The PDK used here is IHP SG13G2 with a modified .lib file: the timing, capacitance and power values were changed, while the .lef, .gds and wire RC files are unchanged. All results below are for the modified .lib, and differ from what the original PDK gives.

<file path="src/rtl/generador_trigger_ultrasonido.sv">
// Trigger/echo sequencer for an HC-SR04-style ranger: pulses trig, times the echo
// high width in clock cycles and enforces the minimum trigger repetition period.
module generador_trigger_ultrasonido #(
  parameter int unsigned TRIG_CYCLES         = 500,
  parameter int unsigned PERIOD_CYCLES       = 3000000,
  parameter int unsigned ECHO_TIMEOUT_CYCLES = 1000000
) (
  input  logic        clk,
  input  logic        rst_n,
  input  logic        enable,
  input  logic        start,
  input  logic        echo,
  output logic        trig,
  output logic        midiendo,
  output logic [19:0] echo_cycles,
  output logic        dato_valido,
  output logic        timeout
);

  typedef enum logic [2:0] {
    IDLE,
    TRIGGER,
    WAIT_RISE,
    MEASURE,
    HOLDOFF
  } state_t;

  localparam logic [19:0] TRIG_LAST    = 20'(TRIG_CYCLES - 1);
  localparam logic [21:0] PERIOD_LAST  = 22'(PERIOD_CYCLES - 1);
  localparam logic [19:0] TIMEOUT_LAST = 20'(ECHO_TIMEOUT_CYCLES - 1);

  state_t      state_reg;
  logic        echo_meta_reg;
  logic        echo_s_reg;
  logic        echo_prev_reg;
  logic [19:0] t_reg;
  logic [21:0] periodo_reg;

  always_ff @(posedge clk or negedge rst_n) begin
    if (!rst_n) begin
      state_reg     <= IDLE;
      echo_meta_reg <= 1'b0;
      echo_s_reg    <= 1'b0;
      echo_prev_reg <= 1'b0;
      t_reg         <= '0;
      periodo_reg   <= '0;
      trig          <= 1'b0;
      midiendo      <= 1'b0;
      echo_cycles   <= '0;
      dato_valido   <= 1'b0;
      timeout       <= 1'b0;
    end else begin
      echo_meta_reg <= echo;
      echo_s_reg    <= echo_meta_reg;
      echo_prev_reg <= echo_s_reg;
      dato_valido   <= 1'b0;
      timeout       <= 1'b0;
      t_reg         <= t_reg + 20'd1;
      // periodo saturates so HOLDOFF can wait indefinitely on a stuck echo
      if (periodo_reg != PERIOD_LAST) begin
        periodo_reg <= periodo_reg + 22'd1;
      end

      case (state_reg)
        IDLE: begin
          t_reg <= '0;
          if (enable || start) begin
            state_reg   <= TRIGGER;
            trig        <= 1'b1;
            midiendo    <= 1'b1;
            periodo_reg <= '0;
          end
        end

        TRIGGER: begin
          if (t_reg == TRIG_LAST) begin
            state_reg <= WAIT_RISE;
            trig      <= 1'b0;
            t_reg     <= '0;
          end
        end

        WAIT_RISE: begin
          // a level already high on entry is not an edge: echo_prev must be 0
          if (echo_s_reg && !echo_prev_reg) begin
            state_reg <= MEASURE;
            t_reg     <= 20'd1;
          end else if (t_reg == TIMEOUT_LAST) begin
            state_reg <= HOLDOFF;
            timeout   <= 1'b1;
            t_reg     <= '0;
          end
        end

        MEASURE: begin
          if (!echo_s_reg) begin
            state_reg   <= HOLDOFF;
            echo_cycles <= t_reg;
            dato_valido <= 1'b1;
            t_reg       <= '0;
          end else if (t_reg == TIMEOUT_LAST) begin
            state_reg <= HOLDOFF;
            timeout   <= 1'b1;
            t_reg     <= '0;
          end
        end

        HOLDOFF: begin
          if (periodo_reg == PERIOD_LAST && !echo_s_reg) begin
            t_reg <= '0;
            if (enable) begin
              state_reg   <= TRIGGER;
              trig        <= 1'b1;
              periodo_reg <= '0;
            end else begin
              state_reg <= IDLE;
              midiendo  <= 1'b0;
            end
          end
        end

        default: begin
          state_reg <= IDLE;
          trig      <= 1'b0;
          midiendo  <= 1'b0;
          t_reg     <= '0;
        end
      endcase
    end
  end

endmodule
</file>
<file path="config.mk">
export PLATFORM = ihp-sg13g2
export DESIGN_NAME = generador_trigger_ultrasonido
export DESIGN_NICKNAME = d
export VERILOG_FILES = /design/src/rtl/generador_trigger_ultrasonido.sv
export SDC_FILE = /design/constraint.sdc
export NUM_CORES = 1
export LEC_CHECK = 0
export BUFFER_PORTS_ARGS = -buffer_cell sg13g2_buf_2
export CAP_MARGIN = 15
export CORE_ASPECT_RATIO = 0.9
export CORE_MARGIN = 24
export CORE_UTILIZATION = 25
export CTS_BUF_LIST = sg13g2_buf_16
export CTS_CLUSTER_DIAMETER = 200
export DETAILED_ROUTE_END_ITERATION = 6
export GPL_ROUTABILITY_DRIVEN = 0
export LIB_FILES = /design/modified/sg13g2_stdcell_typ_1p20V_25C.lib
export PLACE_DENSITY = 0.38
export REMOVE_ABC_BUFFERS = 1
export SETUP_SLACK_MARGIN = 0.3
export SLEW_MARGIN = 0
export SYNTH_ARGS = -nofsm -noshare
export SYNTH_HDL_FRONTEND = slang
export SYNTH_SLANG_ARGS = --single-unit
export TNS_END_PERCENT = 50
</file>
<file path="constraint.sdc">
create_clock -name clk -period 2.45 [get_ports clk]
set_clock_uncertainty 0.1 [all_clocks]
set_input_delay 0.49 -clock clk [delete_from_list [all_inputs] [get_ports clk]]
set_output_delay 0.49 -clock clk [all_outputs]
set_load 0.005 [all_outputs]
</file>
<file path="ihp-sg13g2_excerpts/config.mk">
# Some lines of ihp-sg13g2/config.mk
# A value set with ?= is a default, which the design's own settings replace.
export DONT_USE_CELLS += \
sg13g2_lgcp_1 \
sg13g2_sighold \
sg13g2_slgcp_1 \
sg13g2_dfrbp_2
export IO_PLACER_V ?= Metal2
export IO_PLACER_H ?= Metal3
export CORE_MARGIN ?= 17.5
export PLACE_DENSITY ?= 0.65
export MIN_ROUTING_LAYER    ?= Metal2
export MAX_ROUTING_LAYER    ?= Metal5
</file>
<file path="ihp-sg13g2_excerpts/tech.lef">
# Some lines of ihp-sg13g2/lef/sg13g2_tech.lef
LAYER Metal1
  TYPE ROUTING ;
  DIRECTION HORIZONTAL ;
  PITCH 0.42 ;
  WIDTH 0.16 ;
END Metal1
LAYER Metal2
  TYPE ROUTING ;
  DIRECTION VERTICAL ;
  PITCH 0.48 ;
  WIDTH 0.20 ;
END Metal2
LAYER Metal3
  TYPE ROUTING ;
  DIRECTION HORIZONTAL ;
  PITCH 0.42 ;
  WIDTH 0.20 ;
END Metal3
LAYER Metal4
  TYPE ROUTING ;
  DIRECTION VERTICAL ;
  PITCH 0.48 ;
  WIDTH 0.20 ;
END Metal4
LAYER Metal5
  TYPE ROUTING ;
  DIRECTION HORIZONTAL ;
  PITCH 0.42 ;
  WIDTH 0.20 ;
END Metal5
# Some lines of ihp-sg13g2/lef/sg13g2_stdcell.lef
SITE CoreSite
  CLASS CORE ;
  SIZE 0.48 BY 3.78 ;
END CoreSite
</file>
<file path="ihp-sg13g2_excerpts/setRC.tcl">
# Some lines of ihp-sg13g2/setRC.tcl
# kohm/um and pF/um, for estimates until the routed wires are extracted.
set_layer_rc -layer Metal2 -resistance 2.53519E-03 -capacitance 1.69121E-04
set_layer_rc -layer Metal3 -resistance 1.54329E-03 -capacitance 1.82832E-04
set_layer_rc -layer Metal4 -resistance 6.31424E-04 -capacitance 1.66454E-04
set_layer_rc -layer Metal5 -resistance 6.84051E-04 -capacitance 8.57431E-05
set_wire_rc -signal -resistance 2.07259E-03 -capacitance 1.73072E-04
set_wire_rc -clock -resistance 2.48603E-03 -capacitance 1.44812E-04
</file>
<file path="ihp-sg13g2_excerpts/modified/cells.lib">
/* modified .lib: these are not the original PDK's values */
/* An excerpt, not the whole library; the values are the modified ones that the flow read. Cells:
   for some kinds of gate, the type with the most instances after synthesis of run 1. It also covers
   part of the worst setup path after synthesis of run 1. Delay tables are given for some arcs of
   that path, cut to the rows and columns near its slews and loads. Where several tables fit an
   arc's edges, the slowest sets its delay; tables that set no delay on this path are left out. The
   other tables are samples, cut to their first index points. Everything else is left out. */
/* /design/modified/sg13g2_stdcell_typ_1p20V_25C.lib (modified) */
library (sg13g2_stdcell_typ_1p20V_25C) {
  delay_model : table_lookup;
  capacitive_load_unit (1,pf);
  leakage_power_unit : "1pW";
  time_unit : "1ns";
  voltage_unit : "1V";
  nom_voltage : 1.2;
  power_lut_template (POWER_7x7ds1) {
    variable_1 : input_transition_time;
    variable_2 : total_output_net_capacitance;
  }
  lu_table_template (TIMING_DELAY_7x7ds1) {
    variable_1 : input_net_transition;
    variable_2 : total_output_net_capacitance;
  }
  power_lut_template (passive_POWER_7x1ds1) {
    variable_1 : input_transition_time;
  }
  cell (sg13g2_a21o_1) {
    area : 12.7008;
    cell_leakage_power : 159.879;
    pin (X) {
      direction : "output";
      function : "((A1*A2)+B1)";
      max_capacitance : 0.3;
    }
    pin (A1) {
      direction : "input";
      capacitance : 0.00307087;
    }
    pin (A2) {
      direction : "input";
      capacitance : 0.00317229;
    }
    pin (B1) {
      direction : "input";
      capacitance : 0.00297374;
    }
  }
  cell (sg13g2_a221oi_1) {
    area : 14.5152;
    pin (Y) {
      direction : "output";
      function : "!((A1*A2)+(B1*B2)+C1)";
      max_capacitance : 0.3;
      timing () {
        related_pin : "B2";
        timing_sense : negative_unate;
        timing_type : combinational;
        when : "(A1 * !A2 * B1 * !C1)";
        cell_rise (TIMING_DELAY_7x7ds1) {
          index_1 ("0.0186, 0.0966");
          index_2 ("0.001, 0.0234");
          values ( \
            "0.0933823, 0.267003", \
            "0.118552, 0.293703" \
          );
        }
      }
    }
    pin (A1) {
      direction : "input";
      capacitance : 0.0033522;
    }
    pin (A2) {
      direction : "input";
      capacitance : 0.00339279;
    }
    pin (B1) {
      direction : "input";
      capacitance : 0.00330472;
    }
    pin (B2) {
      direction : "input";
      capacitance : 0.00341327;
    }
    pin (C1) {
      direction : "input";
      capacitance : 0.00322717;
    }
  }
  cell (sg13g2_and2_1) {
    area : 9.072;
    cell_leakage_power : 81.1899;
    pin (X) {
      direction : "output";
      function : "(A*B)";
      max_capacitance : 0.3;
      timing () {
        related_pin : "A";
        timing_sense : positive_unate;
        timing_type : combinational;
        cell_rise (TIMING_DELAY_7x7ds1) {
          index_1 ("0.0186, 0.0966, 0.174");
          index_2 ("0.001, 0.0234");
          values ( \
            "0.0510491, 0.104013", \
            "0.0758351, 0.129549", \
            "0.0921005, 0.14645" \
          );
        }
      }
    }
    pin (A) {
      direction : "input";
      capacitance : 0.00244086;
    }
    pin (B) {
      direction : "input";
      capacitance : 0.00243468;
    }
  }
  cell (sg13g2_buf_1) {
    area : 7.2576;
    cell_leakage_power : 126.865;
    pin (X) {
      direction : "output";
      function : "A";
      max_capacitance : 0.3;
    }
    pin (A) {
      direction : "input";
      capacitance : 0.00178808;
    }
  }
  cell (sg13g2_buf_4) {
    area : 14.5152;
    pin (X) {
      direction : "output";
      function : "A";
      max_capacitance : 1.2;
      timing () {
        related_pin : "A";
        timing_sense : positive_unate;
        timing_type : combinational;
        cell_fall (TIMING_DELAY_7x7ds1) {
          index_1 ("0.0966, 0.174");
          index_2 ("0.001, 0.0936");
          values ( \
            "0.0998451, 0.165055", \
            "0.124525, 0.191821" \
          );
        }
      }
    }
    pin (A) {
      direction : "input";
      capacitance : 0.0029247;
    }
  }
  cell (sg13g2_dfrbpq_1) {
    area : 48.9888;
    cell_leakage_power : 454.359;
    pin (Q) {
      direction : "output";
      function : "IQ";
      max_capacitance : 0.3;
      timing () {
        related_pin : "CLK";
        timing_sense : non_unate;
        timing_type : rising_edge;
        cell_rise (TIMING_DELAY_7x7ds1) {
          index_1 ("0.0186, 0.0966, 0.174");
          index_2 ("0.001, 0.0234");
          values ( \
            "0.12505, 0.177245", \
            "0.155106, 0.207762", \
            "0.175642, 0.2282" \
          );
        }
      }
    }
    pin (CLK) {
      direction : "input";
      capacitance : 0.00210496;
      internal_power () {
        rise_power (passive_POWER_7x1ds1) {
          index_1 ("0.0186, 0.0966");
          values ( \
            "0.0217622, 0.0210012" \
          );
        }
      }
    }
    pin (D) {
      direction : "input";
      capacitance : 0.00107891;
    }
    pin (RESET_B) {
      direction : "input";
      capacitance : 0.00386586;
    }
    ff (IQ,IQN) {
      clear : "RESET_B'";
      clocked_on : "CLK";
      next_state : "D";
    }
  }
  cell (sg13g2_inv_1) {
    area : 5.4432;
    cell_leakage_power : 49.1425;
    pin (Y) {
      direction : "output";
      function : "!(A)";
      max_capacitance : 0.3;
      timing () {
        related_pin : "A";
        timing_sense : negative_unate;
        timing_type : combinational;
        cell_rise (TIMING_DELAY_7x7ds1) {
          index_1 ("0.0186, 0.0966, 0.174");
          index_2 ("0.001, 0.0234, 0.039");
          values ( \
            "0.0191252, 0.0789541, 0.119167", \
            "0.0370451, 0.118462, 0.160278", \
            "0.0459971, 0.149758, 0.19645" \
          );
        }
      }
    }
    pin (A) {
      direction : "input";
      capacitance : 0.00220794;
    }
  }
  cell (sg13g2_mux2_1) {
    area : 18.144;
    cell_leakage_power : 174.901;
    pin (X) {
      direction : "output";
      function : "(!S*A0)+(S*A1)";
      max_capacitance : 0.3;
      timing () {
        related_pin : "A0";
        timing_sense : positive_unate;
        timing_type : combinational;
        cell_rise (TIMING_DELAY_7x7ds1) {
          index_1 ("0.0186, 0.0966");
          index_2 ("0.001, 0.0234");
          values ( \
            "0.0847611, 0.160528", \
            "0.122863, 0.198986" \
          );
        }
      }
      internal_power () {
        related_pin : "S";
        rise_power (POWER_7x7ds1) {
          index_1 ("0.0186, 0.0966, 0.174");
          index_2 ("0.001, 0.0234, 0.039");
          values ( \
            "0.0111644, 0.0116326, 0.0116664", \
            "0.0110521, 0.0114965, 0.0115683", \
            "0.0110137, 0.011371, 0.0114468" \
          );
        }
      }
    }
    pin (A0) {
      direction : "input";
      capacitance : 0.00236347;
    }
    pin (A1) {
      direction : "input";
      capacitance : 0.00245192;
    }
    pin (S) {
      direction : "input";
      capacitance : 0.00429276;
    }
  }
  cell (sg13g2_nand2_1) {
    area : 7.2576;
    cell_leakage_power : 90.9951;
    pin (Y) {
      direction : "output";
      function : "!(A*B)";
      max_capacitance : 0.3;
    }
    pin (A) {
      direction : "input";
      capacitance : 0.00230874;
    }
    pin (B) {
      direction : "input";
      capacitance : 0.0023825;
    }
  }
  cell (sg13g2_nand3_1) {
    area : 9.072;
    pin (Y) {
      direction : "output";
      function : "!(A*B*C)";
      max_capacitance : 0.3;
      timing () {
        related_pin : "B";
        timing_sense : negative_unate;
        timing_type : combinational;
        cell_fall (TIMING_DELAY_7x7ds1) {
          index_1 ("0.0186, 0.0966");
          index_2 ("0.001, 0.0234");
          values ( \
            "0.0746407, 0.2641", \
            "0.111021, 0.312291" \
          );
        }
      }
    }
    pin (A) {
      direction : "input";
      capacitance : 0.00230382;
    }
    pin (B) {
      direction : "input";
      capacitance : 0.00240759;
    }
    pin (C) {
      direction : "input";
      capacitance : 0.00238334;
    }
  }
  cell (sg13g2_nor2_1) {
    area : 7.2576;
    cell_leakage_power : 53.071;
    pin (Y) {
      direction : "output";
      function : "!(A+B)";
      max_capacitance : 0.3;
    }
    pin (A) {
      direction : "input";
      capacitance : 0.00234132;
    }
    pin (B) {
      direction : "input";
      capacitance : 0.00224768;
    }
  }
  cell (sg13g2_nor3_2) {
    area : 16.3296;
    pin (Y) {
      direction : "output";
      function : "!(A+B+C)";
      max_capacitance : 0.6;
      timing () {
        related_pin : "B";
        timing_sense : negative_unate;
        timing_type : combinational;
        cell_rise (TIMING_DELAY_7x7ds1) {
          index_1 ("0.0966, 0.174, 0.3294, 0.6408");
          index_2 ("0.001, 0.0468");
          values ( \
            "0.120479, 0.402959", \
            "0.140137, 0.438311", \
            "0.164453, 0.505813", \
            "0.195025, 0.619753" \
          );
        }
      }
    }
    pin (A) {
      direction : "input";
      capacitance : 0.00443496;
    }
    pin (B) {
      direction : "input";
      capacitance : 0.00442889;
    }
    pin (C) {
      direction : "input";
      capacitance : 0.00429032;
    }
  }
  cell (sg13g2_o21ai_1) {
    area : 9.072;
    cell_leakage_power : 151.968;
    pin (Y) {
      direction : "output";
      function : "!((A1+A2)*B1)";
      max_capacitance : 0.3;
      timing () {
        related_pin : "A1";
        timing_sense : negative_unate;
        timing_type : combinational;
        cell_rise (TIMING_DELAY_7x7ds1) {
          index_1 ("0.0186, 0.0966, 0.174");
          index_2 ("0.001, 0.0234, 0.039");
          values ( \
            "0.0808782, 0.270589, 0.400491", \
            "0.115371, 0.309799, 0.440043", \
            "0.1378, 0.343356, 0.474077" \
          );
        }
      }
    }
    pin (A1) {
      direction : "input";
      capacitance : 0.0034727;
    }
    pin (A2) {
      direction : "input";
      capacitance : 0.00344082;
    }
    pin (B1) {
      direction : "input";
      capacitance : 0.00330592;
    }
  }
  cell (sg13g2_or2_1) {
    area : 9.072;
    cell_leakage_power : 118.342;
    pin (X) {
      direction : "output";
      function : "(A+B)";
      max_capacitance : 0.3;
      timing () {
        related_pin : "A";
        timing_sense : positive_unate;
        timing_type : combinational;
        cell_rise (TIMING_DELAY_7x7ds1) {
          index_1 ("0.0186, 0.0966");
          index_2 ("0.001, 0.0234, 0.039");
          values ( \
            "0.042275, 0.0917557, 0.124331", \
            "0.0701478, 0.120021, 0.152636" \
          );
        }
      }
    }
    pin (A) {
      direction : "input";
      capacitance : 0.00251812;
    }
    pin (B) {
      direction : "input";
      capacitance : 0.00234306;
    }
  }
  cell (sg13g2_xnor2_1) {
    area : 14.5152;
    cell_leakage_power : 237.616;
    pin (Y) {
      direction : "output";
      function : "!(A^B)";
      max_capacitance : 0.3;
      timing () {
        related_pin : "A";
        timing_sense : non_unate;
        timing_type : combinational;
        cell_rise (TIMING_DELAY_7x7ds1) {
          index_1 ("0.0186, 0.0966");
          index_2 ("0.001, 0.0234, 0.039");
          values ( \
            "0.0478686, 0.164045, 0.243185", \
            "0.0721053, 0.192353, 0.271814" \
          );
        }
      }
      internal_power () {
        related_pin : "B";
        rise_power (POWER_7x7ds1) {
          index_1 ("0.0186, 0.0966");
          index_2 ("0.001, 0.0234");
          values ( \
            "0.0140797, 0.0140212", \
            "0.0134829, 0.013762" \
          );
        }
      }
    }
    pin (A) {
      direction : "input";
      capacitance : 0.00500339;
    }
    pin (B) {
      direction : "input";
      capacitance : 0.0045286;
    }
  }
}
</file>
(results with the modified .lib)
* Word-level counts from Yosys, hierarchy flattened
Cells that the tools add are included.
** Word-level totals
- Register bits after elaboration :: 72
- Output and inout bits :: 24
- Word-level logic and storage cells :: 74
** Operators by class
- Equal/unequal tests :: 13
- $add $sub $neg :: 2
- Muxes and demuxes :: 33
- Reductions and logical operators :: 12
- Bitwise gates (word level) :: 3
** Operators by type and width (number)
- 20-bit 2-to-1 mux :: 5
- 22-bit 2-to-1 mux :: 4
- 20-bit case mux with 4 select lines :: 1
- 22-bit case mux with 2 select lines :: 1
- 22-bit by 1-bit adder with 22-bit output (second input constant) :: 1
- 22-bit equality test (second input constant) :: 1
- 22-bit != test (second input constant) :: 1
- 20-bit by 1-bit adder with 20-bit output (second input constant) :: 1
- 20-bit equality test (second input constant) :: 1
- 20-bit by 9-bit equality test with 1-bit output (second input constant) :: 1
- 3-bit 2-to-1 mux :: 6
- 3-bit case mux with 5 select lines :: 1
- 1-bit 2-to-1 mux :: 12
- 2-bit != test (second input constant) :: 5
- 3-bit by 2-bit equality test with 1-bit output (second input constant) :: 2
- 5-bit AND reduction :: 1
- 1-bit case mux with 4 select lines :: 1
- 4-bit AND reduction :: 1
- 3-bit by 1-bit equality test with 1-bit output (second input constant) :: 1
- 3-bit equality test (second input constant) :: 1
- 3-bit logical NOT :: 1
- 1-bit NOT :: 3
- 1-bit case mux with 3 select lines :: 1
- 3-bit AND reduction :: 1
- 7 further kinds :: 9

* Longest topological paths before layout
Gate-level depths: netlist of run 1.
- Depth after elaboration :: 5
- Gate-level depth with buffers :: 9
- Gate-level depth less buffers :: 5

* Worst setup path before layout of run 1
No wires, ideal clock.
- Path kind :: register to register
- From :: reg t_reg[0]
- To :: reg t_reg[14]
- Path buffers :: 1
- Data required time :: 2.243 ns
- Setup time :: 0.107 ns
- Path slack :: 0.983 ns
- Arrival :: 1.260 ns
- Stages on the path, launching flop included :: 7
- Cells stage by stage :: dfrbpq_1 nand3_1 nor3_2 nand4_1 buf_4 a221oi_1 nor2_1
** Between the ends
- Cells in the longest elaborated chain, start to end :: 4
- Elaborated cells on any way between the ends :: 9
- Those cells by class :: 1 x add/sub; 2 x eq/ne; 6 x mux
** Ends and longest elaborated chain
- start, declared :: RTL line 36 : logic [19:0] t_reg;
- start signal, assigned :: RTL line 58 : t_reg <= t_reg + 20'd1;
- 20-bit by 1-bit adder with 20-bit output or 20-bit equality test (tied branches) :: RTL line 58, 88, 101
- 20-bit 2-to-1 mux :: RTL line 88, 101
- 20-bit 2-to-1 mux (on tied branches) :: RTL line 96, 85
- 20-bit case mux with 4 select lines * :: RTL line 64 : case (state_reg)
Mark *: on every way between the ends. The rest lies on a longest branch, timed or not.
A chain may end at the register's enable or synchronous reset.

* Worst setup path in the final report of run 1
- From :: reg periodo_reg[18]
- To :: reg periodo_reg[3]
** Between the ends
- Cells in the longest elaborated chain, start to end :: 5
- Elaborated cells on any way between the ends :: 8
- Those cells by class :: 2 x eq/ne; 5 x mux; 1 x reduce/logical
** Ends and longest elaborated chain
- start, declared :: RTL line 37 : logic [21:0] periodo_reg;
- start signal, assigned :: RTL line 61 : periodo_reg <= periodo_reg + 22'd1;
- 22-bit != test :: RTL line 60 : if (periodo_reg != PERIOD_LAST) begin
- 22-bit 2-to-1 mux :: RTL line 60
- 22-bit 2-to-1 mux :: RTL line 111 : if (enable) begin
- 22-bit 2-to-1 mux :: RTL line 109 : if (periodo_reg == PERIOD_LAST && !echo_s_reg) begin
- 22-bit case mux with 2 select lines * :: RTL line 64
Marked as above.

* The excerpt's cells in the synthesized netlist of run 1
** Cells by type
- dfrbpq_1 :: number 72, area 3527.2 sq um
- nor2_1 :: number 35, area 254.0 sq um
- nand2_1 :: number 26, area 188.7 sq um
- mux2_1 :: number 18, area 326.6 sq um
- xnor2_1 :: number 18, area 261.3 sq um
- a21o_1 :: number 18, area 228.6 sq um
- o21ai_1 :: number 18, area 163.3 sq um
- nand3_1 :: number 13, area 117.9 sq um
- buf_1 :: number 12, area 87.1 sq um
- inv_1 :: number 12, area 65.3 sq um
- a221oi_1 :: number 7, area 101.6 sq um
- and2_1 :: number 5, area 45.4 sq um
- or2_1 :: number 4, area 36.3 sq um
- buf_4 :: number 2, area 29.0 sq um
- nor3_2 :: number 1, area 16.3 sq um
- other types (15) :: number 85, area 979.7 sq um
- total :: number 346, area 6428.3 sq um

* Cell delays on the worst setup path before layout of run 1
No wires, ideal clock.
** Launch
- Path kind :: register to register
- Clock arrival at the launching flip-flop :: 0.0000 ns
** Arc by arc
- dfrbpq_1 :: timing arc CLK -> Q, transitions rise -> rise, input transition 0.0000 ns, load capacitance 0.0202 pF, cell delay 0.1625 ns
- nand3_1 :: timing arc B -> Y, transitions rise -> fall, input transition 0.0726 ns, load capacitance 0.0178 pF, cell delay 0.2476 ns
- nor3_2 :: timing arc B -> Y, transitions fall -> rise, input transition 0.2364 ns, load capacitance 0.0145 pF, cell delay 0.2427 ns
- nand4_1 :: timing arc B -> Y, transitions rise -> fall, input transition 0.1988 ns, load capacitance 0.0028 pF, cell delay 0.1903 ns
- buf_4 :: timing arc A -> X, transitions fall -> fall, input transition 0.1279 ns, load capacitance 0.0180 pF, cell delay 0.1220 ns
- a221oi_1 :: timing arc B2 -> Y, transitions fall -> rise, input transition 0.0327 ns, load capacitance 0.0139 pF, cell delay 0.1982 ns
- nor2_1 :: timing arc A -> Y, transitions rise -> fall, input transition 0.2093 ns, load capacitance 0.0011 pF, cell delay 0.0965 ns
** End of the path
- Arrival :: 1.2598 ns
- Data required time :: 2.2432 ns
- Path slack :: 0.9835 ns

(results with the modified .lib)
==> results.txt, run 1 <==
The run finished, with violations left. The final reports fail on max-fanout violations. Entering global routing, the biggest net connects 17 pins. After the last flow step, the layout net total stands at between 400 and 500.

The detailed router used layers up to and including Metal4. The maximum vdd ir drop came out at 10.05 mV. Setup repair after global routing left no endpoint under its margin. The cell that appears most often on the critical path is sg13g2_buf_1. The root buffer selected by CTS is sg13g2_buf_16.

The placed wire-length estimate is 8.956 mm. On the worst path, the slowest cell contributes a delay of 0.37 ns. The number of antenna violations at the first check in global routing is 0.

The total length of routed wires is roughly 12 mm. The routed length on Metal3 is 6.544 mm. The critical path goes through nand2_1 -> nor4_1 -> nand4_1 -> buf_1 -> nor2_2 -> buf_1 -> a21o_1. The detailed router finished its first iteration with between 100 and 150 violations. The final-report setup violation count is 0. CTS built an H-tree with a depth of 4.

The worst path arrival time is about 1.9 ns. The share of total power dissipated in sequential elements is 56.2%. The element type at the critical path start is a flop. The number of buffers between clock root and the deepest sink is 2. The vertical extent of the die is 200.1 um. The antenna diode count came out at 0.

The final-report hold violation count was 0. The library cells used most frequently in the layout, excluding fill and tap cells, are sg13g2_dfrbpq_1, sg13g2_nor2_1, sg13g2_buf_2. The top cell type by area accounts for 54.87% of the synthesized area.

The worst setup path is captured at a flop. Port buffering added 28 buffers. The cell count after synthesis is 346.

Along the worst path, the maximum fanout reaches 8. The setup slack of the most critical reg-to-reg path is about 0.56 ns. The routed length per placed instance is 29.49 um.

Counting flops and latches in the post-synthesis netlist gives 72. The part of the Yosys area used for sequential elements came out at 54.87%. The clock period minus final worst setup slack is roughly 1.9 ns. Dividing the final minimum period by the clock period gives 77.32%. The total number of placement rows is 39. The critical path required time came out at 2.45 ns.

The area of the die is 0.04343 mm^2. Measured against its own limit, the worst slew margin works out to between 70% and 80%. For this run, the number of Yosys warnings is 1. The share of cells above drive strength 1 is 12.20%.

The vias per cell came out at 6.444. The logic gate share of total power is 0.5%. After synthesis, the mean cell area works out to approximately 19 um^2. The fmax is between 500 and 600 MHz. The clock input transition at the sequential cells of the worst setup and hold paths is 0.02 ns. Ranked by total cell area, the synthesized netlist is headed by sg13g2_dfrbpq_1, sg13g2_mux2_1, sg13g2_xnor2_1. The number of top-level design ports came out at 29. The number of flip-flops in the largest register came out at 22. The floorplan step defined a core boundary enclosing 0.02491 mm^2. The most used flip-flop cell after synthesis is sg13g2_dfrbpq_1. The clock network is responsible for 43.3% of the overall power. The most common cell after layout, fill and taps aside is sg13g2_dfrbpq_1. Internal power comes to 5106 uW.

The detailed-route via count came out at 2642. The count of nets left with antenna violations once routing finished came out at 0. The number of optimization iterations in the first detailed-route pass came out at 4.

The synthesized area is 0.006428 mm^2. The floorplan die width came out at 217.0 um. The slew at the pin closest to its max-slew limit came out at 0.5056 ns. The global-route wire length before repair is 19.05 mm.

Power spread over the standard cell area amounts to just over 700 mW/mm^2. The via count of the first global-routing pass is 2872. The effective utilization at floorplan is 25.81%. The area growth from synthesis to layout is 17.67%.

Clock latency on the worst-skew pair, taken at its later pin, is 0.20 ns. The DRC violations left is 0. The reported leakage power came out at 0.7471 uW.

Global routing used around 4.0% of the available tracks. Summed over all nets, the switching power comes to 363.9 uW. The total clock buffers created by CTS is 17. Counting cells, the worst reg-to-reg path comes to 7. By startpoint and endpoint, the worst setup path is classified as flop to flop. After filler insertion, the fill cell instance count of the layout stands at between 1500 and 2000. The number of max-fanout violations in the final report came out at 1. The worst hold path passes through 0 cells. The clock tree from TritonCTS is done.

In this run switching power makes up 6.651% of total power. The number of violations of the max-capacitance limit came out at 0. The count of cell types in the netlist came out at 30. Setup total negative slack on the finished layout was measured at 0 ns. The tap cell count came out at 0. The final number of max-transition violations came out at 0. The sum of Metal4 wire segment lengths after detailed routing is between 90 and 100 um.

Counting every sink on the clock net gives 72. The aggregate global routing overflow came out at 0. For this block, wires on Metal2 add up to 5.447 mm.

The path class of the tightest hold or removal check is flop to flop. sg13g2_dfrbpq_1 takes more of the synthesized area than any other cell. The post-cts sizing count came out at 0. Among all stages on the critical path, the largest delay is contributed by sg13g2_nor4_1. The final design utilization came out at 30.37%.
what timing repair did:
action	CTS	global route
setup endpoints to repair	0	5
hold buffers	0	0
setup buffers	0	1
worst paths after layout:
| check | startpoint | end |
|---|---|---|
| worst min register to register | echo_meta_reg | echo_s_reg |
| min in group asynchronous | rst_n | t_reg[11] |
| max in group asynchronous | rst_n | periodo_reg[3] |
| worst max register to register | periodo_reg[18] | periodo_reg[3] |
| worst max-delay path | periodo_reg[18] | periodo_reg[3] |
| worst min-delay path | echo_meta_reg | echo_s_reg |
final cells by class:
type                            instances  area [um^2]  share of cell area [%]
Inverter                               12        65.32                  0.8635
Clock inverter                          8        43.55                  0.5757
Clock buffer                           17        771.1                   10.19
Sequential cell                        72         3527                   46.63
Multi-Input combinational cell        247         2711                   35.84
Timing Repair Buffer                   54        446.3                   5.901
worst max-delay path, delay by kind of cell (launching register included):
kind | cells | cell delay (ns)
buf+inv | 2 | 0.44
flops | 1 | 0.16
simple gates | 4 | 1.00
compound gates | 1 | 0.10
routing by layer:
layer   global-route usage, %  up-vias
Metal2                  8.290     1226
Metal3                  7.612       18
Metal1                      -     1398
Metal5                      0        -
Metal4                      0        0
per-stage QoR:
stage	std cells	hold WS [ns]	area, um^2	total power, uW	setup WS (ns)
6_report	410	0.05185	7564	5471	0.5557
5_1_grt	410	0.05358	7564	5539	0.4121
2_1_floorplan	331	0.04519	6303	3101	0.7485
3_3_place_gp	384	0.04632	6741	3126	0.5504
4_1_cts	409	0.05292	7555	5494	0.5307
3_5_place_dp	384	0.04612	6741	3125	0.5427
cells by family (layout without fill, tap and decap cells):
family                    after synthesis  count (layout)  share of synthesized area [%]
buffers and inverters                  27              91                          2.964
AOI/OAI and AO/OA                      57              57                          9.708
and+or+nand+nor                       137             137                          19.48
DFF                                    72              72                          54.87
xor gates and xnor gates               35              35                          7.903
muxes                                  18              18                          5.081
power by group through the flow:
stage          clock network (uW)  logic (uW)  registers (uW)
4_1_cts                      2390        29.9            3070
5_1_grt                      2430        32.4            3070
6_report                     2370        28.7            3070
3_3_place_gp                    0        30.2            3100
2_1_floorplan                   0        3.87            3100
3_5_place_dp                    0        29.9            3100
cell usage after synthesis (7+ instances only):
library cell	number
sg13g2_xor2_1	17
sg13g2_xnor2_1	18
sg13g2_a21oi_1	12
sg13g2_nor2_1	35
sg13g2_nand4_1	15
sg13g2_nor4_1	10
sg13g2_nand3_1	13
sg13g2_inv_1	12
sg13g2_buf_1	12
sg13g2_a21o_1	18
sg13g2_dfrbpq_1	72
sg13g2_mux2_1	18
sg13g2_o21ai_1	18
sg13g2_a221oi_1	7
sg13g2_nand2_1	26
Note: power is estimated with default switching activity, not from simulation.
==> inputs of run 2 (changes only) <==
- ABC_AREA: default -> 1
- clock period: 2.45 -> 1.8 ns (I/O delays scaled with it)
(results with the modified .lib)
==> run 2 against run 1 <==
The run still ends with max-fanout violations unresolved; fmax increased by 9.3%; highest routed layer unchanged; routed wire length decreased by 0.92%; synthesized cell count increased by 2.6%.
==> results.txt, run 2 <==
Ranked by total cell area, the synthesized netlist is headed by sg13g2_dfrbpq_1, sg13g2_nor2_1, sg13g2_a21oi_1. Registers are responsible for 56.5% of the overall power. Dividing the detail-routed wire length by the instance count gives 25.06 um. The cell area after layout is around 0.008 mm^2. The final number of max-transition violations is 0. The total number of placement rows is 38. The Metal4 usage in global routing came out at 0%. The quantity of I/O buffers inserted on ports came out at 28.

The Metal2 wire length came out at 6.131 mm. The final-report hold violation count is 0. The most repeated cell in the gate-level netlist after synthesis is sg13g2_dfrbpq_1. After floorplanning, the core was sized to cover 0.02358 mm^2. Summed over all layers, the global routing overflow is 0. Entering global routing, the biggest net connects 17 pins.

The run finished, with violations left. The count of state elements after synthesis is slightly above 70. In this run the static leakage power is 0.6786 uW. The detail route stage leaves a number of antenna-violating nets equal to 0.

The tap cell count came out at 0. The final cell count without fillers is about 480. The critical path in this run is classified as flop to flop. Measured against its own limit, the worst slew margin works out to 87.27%.

Timing would allow up to 577.2 MHz. The total power is 8329 uW. The number of placed instances with taps included came out at 406. The number of max-fanout violations in the final report came out at 1. The repair_antennas step left the layout with diodes totalling 0. The number of optimization iterations in the first detailed-route pass came out at 4.

The number of buffers between clock root and the deepest sink is 2. The floorplan step set the die width to 212.3 um. The number of nets in the final layout is 477. STA classifies the critical path startpoint as a flop. The area share of the leading cell type in the synthesized netlist came out at 58.08%.

The critical path required time is 1.79 ns. The vertical extent of the die came out at around 200 um. Of the available clock period, the critical path in the final layout requires a little over nine tenths. The global-route Metal2 utilization came out at about 9.0%. Multiplexer cells account for 3.615% of the synthesized area. Synthesis handed over a netlist of ~360 instances. Net switching is 8.058% of the power. The areal power density over the cells is between 1000 and 1500 mW/mm^2.

The clock period minus final worst setup slack is 1.733 ns. STA classifies the critical path endpoint as a flop. Across the VDD grid, the largest voltage drop is 7.985 mV. The share of cells above drive strength 1 came out at between 30% and 40%. The vias per cell came out at 5.567.

Metal2 is the most crowded layer. The routed length on Metal3 came out at 5.773 mm. The placed wire-length estimate came out at 8.451 mm. In the synthesized netlist the dominant register cell turns out to be sg13g2_dfrbpq_1. For this run, the number of Yosys warnings is 1.

The total length of routed wires came out at about 12 mm. Leaving out fill and tap cells, the most frequent cells in the layout are sg13g2_dfrbpq_1, sg13g2_buf_1, sg13g2_inv_1. The via count of the first global-routing pass is roughly 2900.

The Metal3 routing resource usage after global routing is 7.171%. The commonest cells after synthesis are sg13g2_dfrbpq_1, sg13g2_nor2_1, sg13g2_inv_1, sg13g2_a21oi_1, sg13g2_nor3_1. The DRC violations left is 0. The biggest area contributor in the post-synthesis netlist is sg13g2_dfrbpq_1.

The library cell used most frequently in the layout, excluding fill and tap cells, is sg13g2_dfrbpq_1. Summing all placed instances gives a cell area of 0.006490 mm^2. Counting the fill cells in the layout gives 1562. The violation count after the first detailed-route iteration is 75. The latest clock arrival within the worst-skew pair is 0.19 ns. The synthesized netlist devotes 5.915% of its cell area to compound gates. The count of clock tree sinks came out at 72. The internal power of the cells came out at 7658 uW. The number of top-level design ports came out at 29.

The xor and xnor area share after synthesis is under 10%. The number of antenna violations at the first check in global routing came to 0. The synthesized-area fraction occupied by and/or/nand/nor cells came out at 24.86%.

The worst path arrival time came out at 1.72 ns. In this run the worst hold path is classified as flop to flop. The mean area per synthesized cell is about 17 um^2. The clock input transition at the sequential cells of the worst setup and hold paths is 0.02 ns. The power share of the clock group came out at 38.6%.

The total clock buffers created by CTS came out at 17. The maximum fanout along the worst path came out at 3. Setup repair after global routing could not meet its margin everywhere. Once the floorplan was initialized, standard cells occupied 25.75% of the core. The number of flip-flops in the largest register is 22.

The synthesized area came out at 0.006073 mm^2. Among all stages on the critical path, the largest delay is contributed by sg13g2_dfrbpq_2. Detailed routing placed a total of ~73 um of wire on Metal4. Global routing consumed, over all layers together, 3.999% of the routing resources. The final-report setup violation count is 0. The logic gate share of total power is 5.0%. The checks that failed: max-fanout violations. Across all layers, the routed design uses around 2700 vias. After synthesis, flip-flops and latches occupy 58.08% of the total area.

Walking the worst path, the cells encountered are nand2_2 -> nor2_2 -> nand2_2 -> nor2_2 -> buf_1 -> buf_1 -> buf_1 -> buf_1 -> buf_1 -> buf_1 -> buf_1 -> buf_1 -> buf_2 -> buf_2 -> buf_1 -> buf_1 -> buf_1 -> buf_2 -> nor2_2 -> nor3_2. On the worst path, the slowest cell contributes a delay of 0.15 ns. TritonCTS built the clock tree.

By instance count, the cell type seen most on the critical path is sg13g2_buf_1. After synthesis, the largest family of logic cells by area is simple AND/OR/NAND/NOR gates. The net switching power is ~670 uW.

After synthesis, the netlist uses 32 different library cells. The slew at the pin closest to its max-slew limit is between 0.3 and 0.4 ns. The area of the die came out at 0.04158 mm^2. The deepest level of the CTS H-tree is 4.

Max-cap violations in this run came to 0. The area growth from synthesis to layout came out at 31.34%. The global-route wire length before repair came out at 18.60 mm. In this run the clock root is driven by a sg13g2_buf_16.
-- run 2: cell count changes in the layout (fill, tap and decap cells not counted), sizes merged, moves of 7 or more --
cell	previous run	this run
xnor2	18	6
and3	4	14
nor2	36	67
nor3	6	32
a221oi	7	0
buf	71	120
a21oi	12	34
inv	20	62
nand3	13	1
nand4	15	6
a21o	18	2
xor2	17	2
and2	5	13
o21ai	18	1
-- run 2: power groups by stage --
| stage | combinational, uW | clock, uW | sequential [uW] |
|---|---|---|---|
| after CTS | 399 | 3250 | 4700 |
| final | 414 | 3210 | 4700 |
| after global placement | 302 | 0 | 4710 |
| after global routing | 458 | 3330 | 4710 |
| after detailed placement | 298 | 0 | 4720 |
| after floorplan | 236 | 0 | 4700 |
-- run 2: cell type report --
type,count,area [um^2],area share [%]
repair buffers,103,887.2,11.12
clock inverters,8,43.55,0.5460
inverters,54,315.7,3.958
flip-flops and latches,72,3540,44.38
multi-input cells,224,2419,30.32
clock buffers,17,771.1,9.668
-- run 2: timing repair --
| item | 4_1_cts | 5_1_grt |
|---|---|---|
| resized for setup | 45 | 42 |
| hold buffers | 0 | 0 |
| endpoints found under the setup margin | 38 | 43 |
| hold endpoints to repair | 0 | 0 |
| pin swaps | 16 | 27 |
| setup buffers | 37 | 10 |
-- run 2: logic make-up (layout without fill, tap and decap cells) --
logic type             after synthesis  count (layout)
AND/OR/NAND/NOR                    166             166
flip-flops                          72              72
buffers and inverters               59             182
AO/OA/AOI/OAI                       38              38
multiplexers                        12              12
XOR/XNOR                             8               8
-- run 2: through the flow --
stage	util (%)	setup TNS, ns	worst slack, ns	hold slack, ns
after floorplan	-	0	0.08891	0.04519
after global placement	27.52	0	0.03911	0.04578
after detailed placement	27.52	0	0.05435	0.04570
after CTS	32.91	0	0.1196	0.05065
after global routing	33.83	-0.1153	-0.05658	0.05401
final	33.83	0	0.06741	0.05050
-- run 2: critical path, delay by kind of cell (launching register included) --
kind,cells,cell delay [ns]
simple gates,6,0.50
buf+inv,14,0.90
flops,1,0.15
-- run 2: final timing paths --
path / depth (start not counted) / from / end / slack, ns
worst max-delay path: 20 / t_reg[0] / t_reg[5] / 0.07
worst min-delay path: 0 / echo_meta_reg / echo_s_reg / 0.05
worst max register to register: 20 / t_reg[0] / t_reg[5] / 0.07
worst min register to register: 0 / echo_meta_reg / echo_s_reg / 0.05
max in group asynchronous: 3 / rst_n / t_reg[1] / 0.88
min in group asynchronous: 1 / rst_n / echo_cycles[15] / 0.25
-- run 2: metal layers --
metal | part of all wire (%) | vias to the layer above
Metal1 | - | 1469
Metal2 | 51 | 1176
Metal3 | 48 | 16
Metal4 | 0.61 | 0
Metal5 | 0 | -
==> inputs of run 3 (changes only) <==
- PLACE_DENSITY: 0.38 -> default
- PLACE_DENSITY_LB_ADDON: default -> 0.25
(results with the modified .lib)
==> run 3 against run 2 <==
Non-clock buffer count is 49 higher; critical path depth is 2 higher; utilization is 1.8 points higher; sequential cell count stayed put; power is 0.17% lower; cell area is 5.3% higher; final cell count is 10% higher; register-to-register slack worse by 0.21 ns; via count is 13% higher; sequential share of layout area is 2.2 points lower; critical endpoint is now t_reg[4]; hold slack hardly changed; the run ends with max-fanout violations, negative setup slack unresolved.
==> results.txt, run 3 (same netlist as run 2, synthesis figures left out) <==
The number of optimization iterations in the first detailed-route pass came out at 4. The run finished, with violations left. The maximum vdd ir drop is 9.818 mV. The global routing stage identified its most utilized layer as Metal2. Setup repair after global routing could not meet its margin everywhere. The tool flagged a number of max-cap violations equal to 0. TritonCTS built the clock tree. The final number of max-transition violations is 0.

The DRC violations left is 0. The latest clock arrival within the worst-skew pair came out at 0.19 ns. The flow inserted 0 tap cells. In the layout the commonest cells are sg13g2_buf_1, sg13g2_dfrbpq_1, sg13g2_inv_1. Clock tree synthesis selected as its root buffer the cell sg13g2_buf_16. The final reports fail on max-fanout violations, negative setup slack.

The class of the worst hold path is flop to flop. STA classifies the critical path endpoint as a flop. Once the floorplan was initialized, standard cells occupied 25.75% of the core. Entering global routing, the biggest net connects 17 pins. The worst slack on hold paths came out at between 0.05 and 0.06 ns. The fmax is 514.4 MHz.

The area growth from synthesis to layout is 38.33%. The number of clock buffers added by TritonCTS is 17. The routed design uses 393 um of Metal4 wire. The reported leakage power is 0.6724 uW. The headroom to the max-slew limit came out at 86.46%. Detailed routing placed a total of 5.661 mm of wire on Metal3. The quantity of I/O buffers inserted on ports is 28. The areal power density over the cells came out at 989.9 mW/mm^2. The deepest level of the CTS H-tree came out at 4. The placed wire-length estimate is 7.888 mm.

The total number of placement rows is 38. The number of nets in the final layout came out at between 500 and 600. The routed design has 12.71 mm of wire. The detailed-route via count is 2998. The number of max-fanout violations in the final report came out at 1.

The final-report hold violation count came out at 0. The final total negative setup slack is -0.6074 ns. After clock tree synthesis, the flow added hold-fix buffers numbering 0.

At the pin with the least slew margin, the transition time is 0.3396 ns. The final critical-path setup slack is -0.1438 ns. The final-report setup violation count is 8.

The Metal4 usage in global routing is 0%. The residual antenna-violating net count after detailed routing is 0. The vertical extent of the die came out at 195.9 um.

The worst path arrival time came out at ~1.9 ns. The final design utilization came out at 35.63%. The clock input transition at the sequential cells of the worst setup and hold paths came out at 0.02 ns. The global routing usage summed across all routing layers came out at ~4.0%. The number of top-level design ports came out at 29. The type of the worst setup path is flop to flop. The number of filler instances in the final layout is 1508.

The number of buffers between clock root and the deepest sink is 2. For this run, global-route usage on Metal3 was measured as 6.733%. The most common cell after layout, fill and taps aside is sg13g2_buf_1.

OpenSTA, run right after detailed placement, puts the worst setup slack at 0.01743 ns. The global-route Metal2 utilization came out at 9.383%. The element type at the critical path start is a flop. The critical path required time came out at 1.78 ns. The share of cells above drive strength 1 came out at 30.93%.

The aggregate global routing overflow is 0. The routed length per placed instance is 24.12 um. The area of the die is approximately 0.042 mm^2. The antenna diode count is 0. The period utilization came out at 108.0%. After the first detailed-routing iteration, the DRC count stood at 131. The clock period minus final worst setup slack came out at 1.944 ns.

The vias per cell came out at 5.689. The floorplan die width is between 200 and 250 um. The maximum fanout along the worst path came out at 2. The area of the placeable core came out at about 0.024 mm^2. The Metal2 wire length came out at 6.645 mm. The number of flip-flops in the largest register came out at 22. The count of clock tree sinks came out at 72. The via count of the first global-routing pass is 2970. The global-route wire length before repair came out at 18.78 mm. The number of antenna violations at the first check in global routing is 0.
## run 3: through the flow
stage	cell area [um^2]	instances	total power, uW
2_1_floorplan	6033	350	4933
3_3_place_gp	6486	405	5008
3_5_place_dp	6486	405	5012
4_1_cts	7818	481	8317
5_1_grt	8401	527	8483
6_report	8401	527	8315
## run 3: layout make-up
cell class | instances | area, um^2 | area share, %
Clock buffer | 17 | 771.1 | 9.179
Clock inverter | 8 | 43.55 | 0.5184
Inverter | 54 | 317.5 | 3.780
Multi-Input combinational cell | 224 | 2433 | 28.96
Sequential cell | 72 | 3542 | 42.16
Timing Repair Buffer | 152 | 1294 | 15.40
## run 3: worst paths after layout
check	depth (start not counted)	from	slack [ns]	endpoint
worst max register to register	22	t_reg[0]	-0.14	t_reg[4]
worst min register to register	0	echo_meta_reg	0.05	echo_s_reg
worst max-delay path	22	t_reg[0]	-0.14	t_reg[4]
worst min-delay path	0	echo_meta_reg	0.05	echo_s_reg
min in group asynchronous	1	rst_n	0.29	t_reg[17]
max in group asynchronous	3	rst_n	0.83	echo_meta_reg
## run 3: power breakdown
group	switching, uW	internal [uW]
clock network	458	2750
logic	144	261
registers	68.2	4630
total	670	7640
## run 3: timing repair
action                                  in CTS  in global routing
setup buffers                               51                 46
endpoints found under the setup margin      37                 42
pin swaps                                   20                 28
resized for setup                           37                 64
## run 3: worst max-delay path: stages, from the launching register on
cell,delay [ns]
sg13g2_dfrbpq_2,0.15
sg13g2_nand2_2,0.08
sg13g2_nor2_2,0.11
sg13g2_nand2_2,0.10
sg13g2_buf_1,0.08
sg13g2_buf_1,0.06
sg13g2_buf_1,0.08
sg13g2_buf_1,0.08
sg13g2_buf_1,0.07
sg13g2_buf_1,0.06
sg13g2_buf_1,0.06
sg13g2_buf_1,0.06
sg13g2_buf_1,0.06
sg13g2_buf_1,0.07
sg13g2_buf_1,0.06
sg13g2_buf_1,0.07
sg13g2_buf_1,0.06
sg13g2_buf_1,0.07
sg13g2_buf_1,0.07
sg13g2_buf_1,0.07
sg13g2_inv_1,0.05
sg13g2_nor2_1,0.06
sg13g2_nor3_1,0.12
## run 3: metal layers
metal   vias up  part of all wire [%]
Metal1     1558                     -
Metal2     1361                    52
Metal3       75                    45
Metal4        4                   3.1
Metal5        -                 0.094
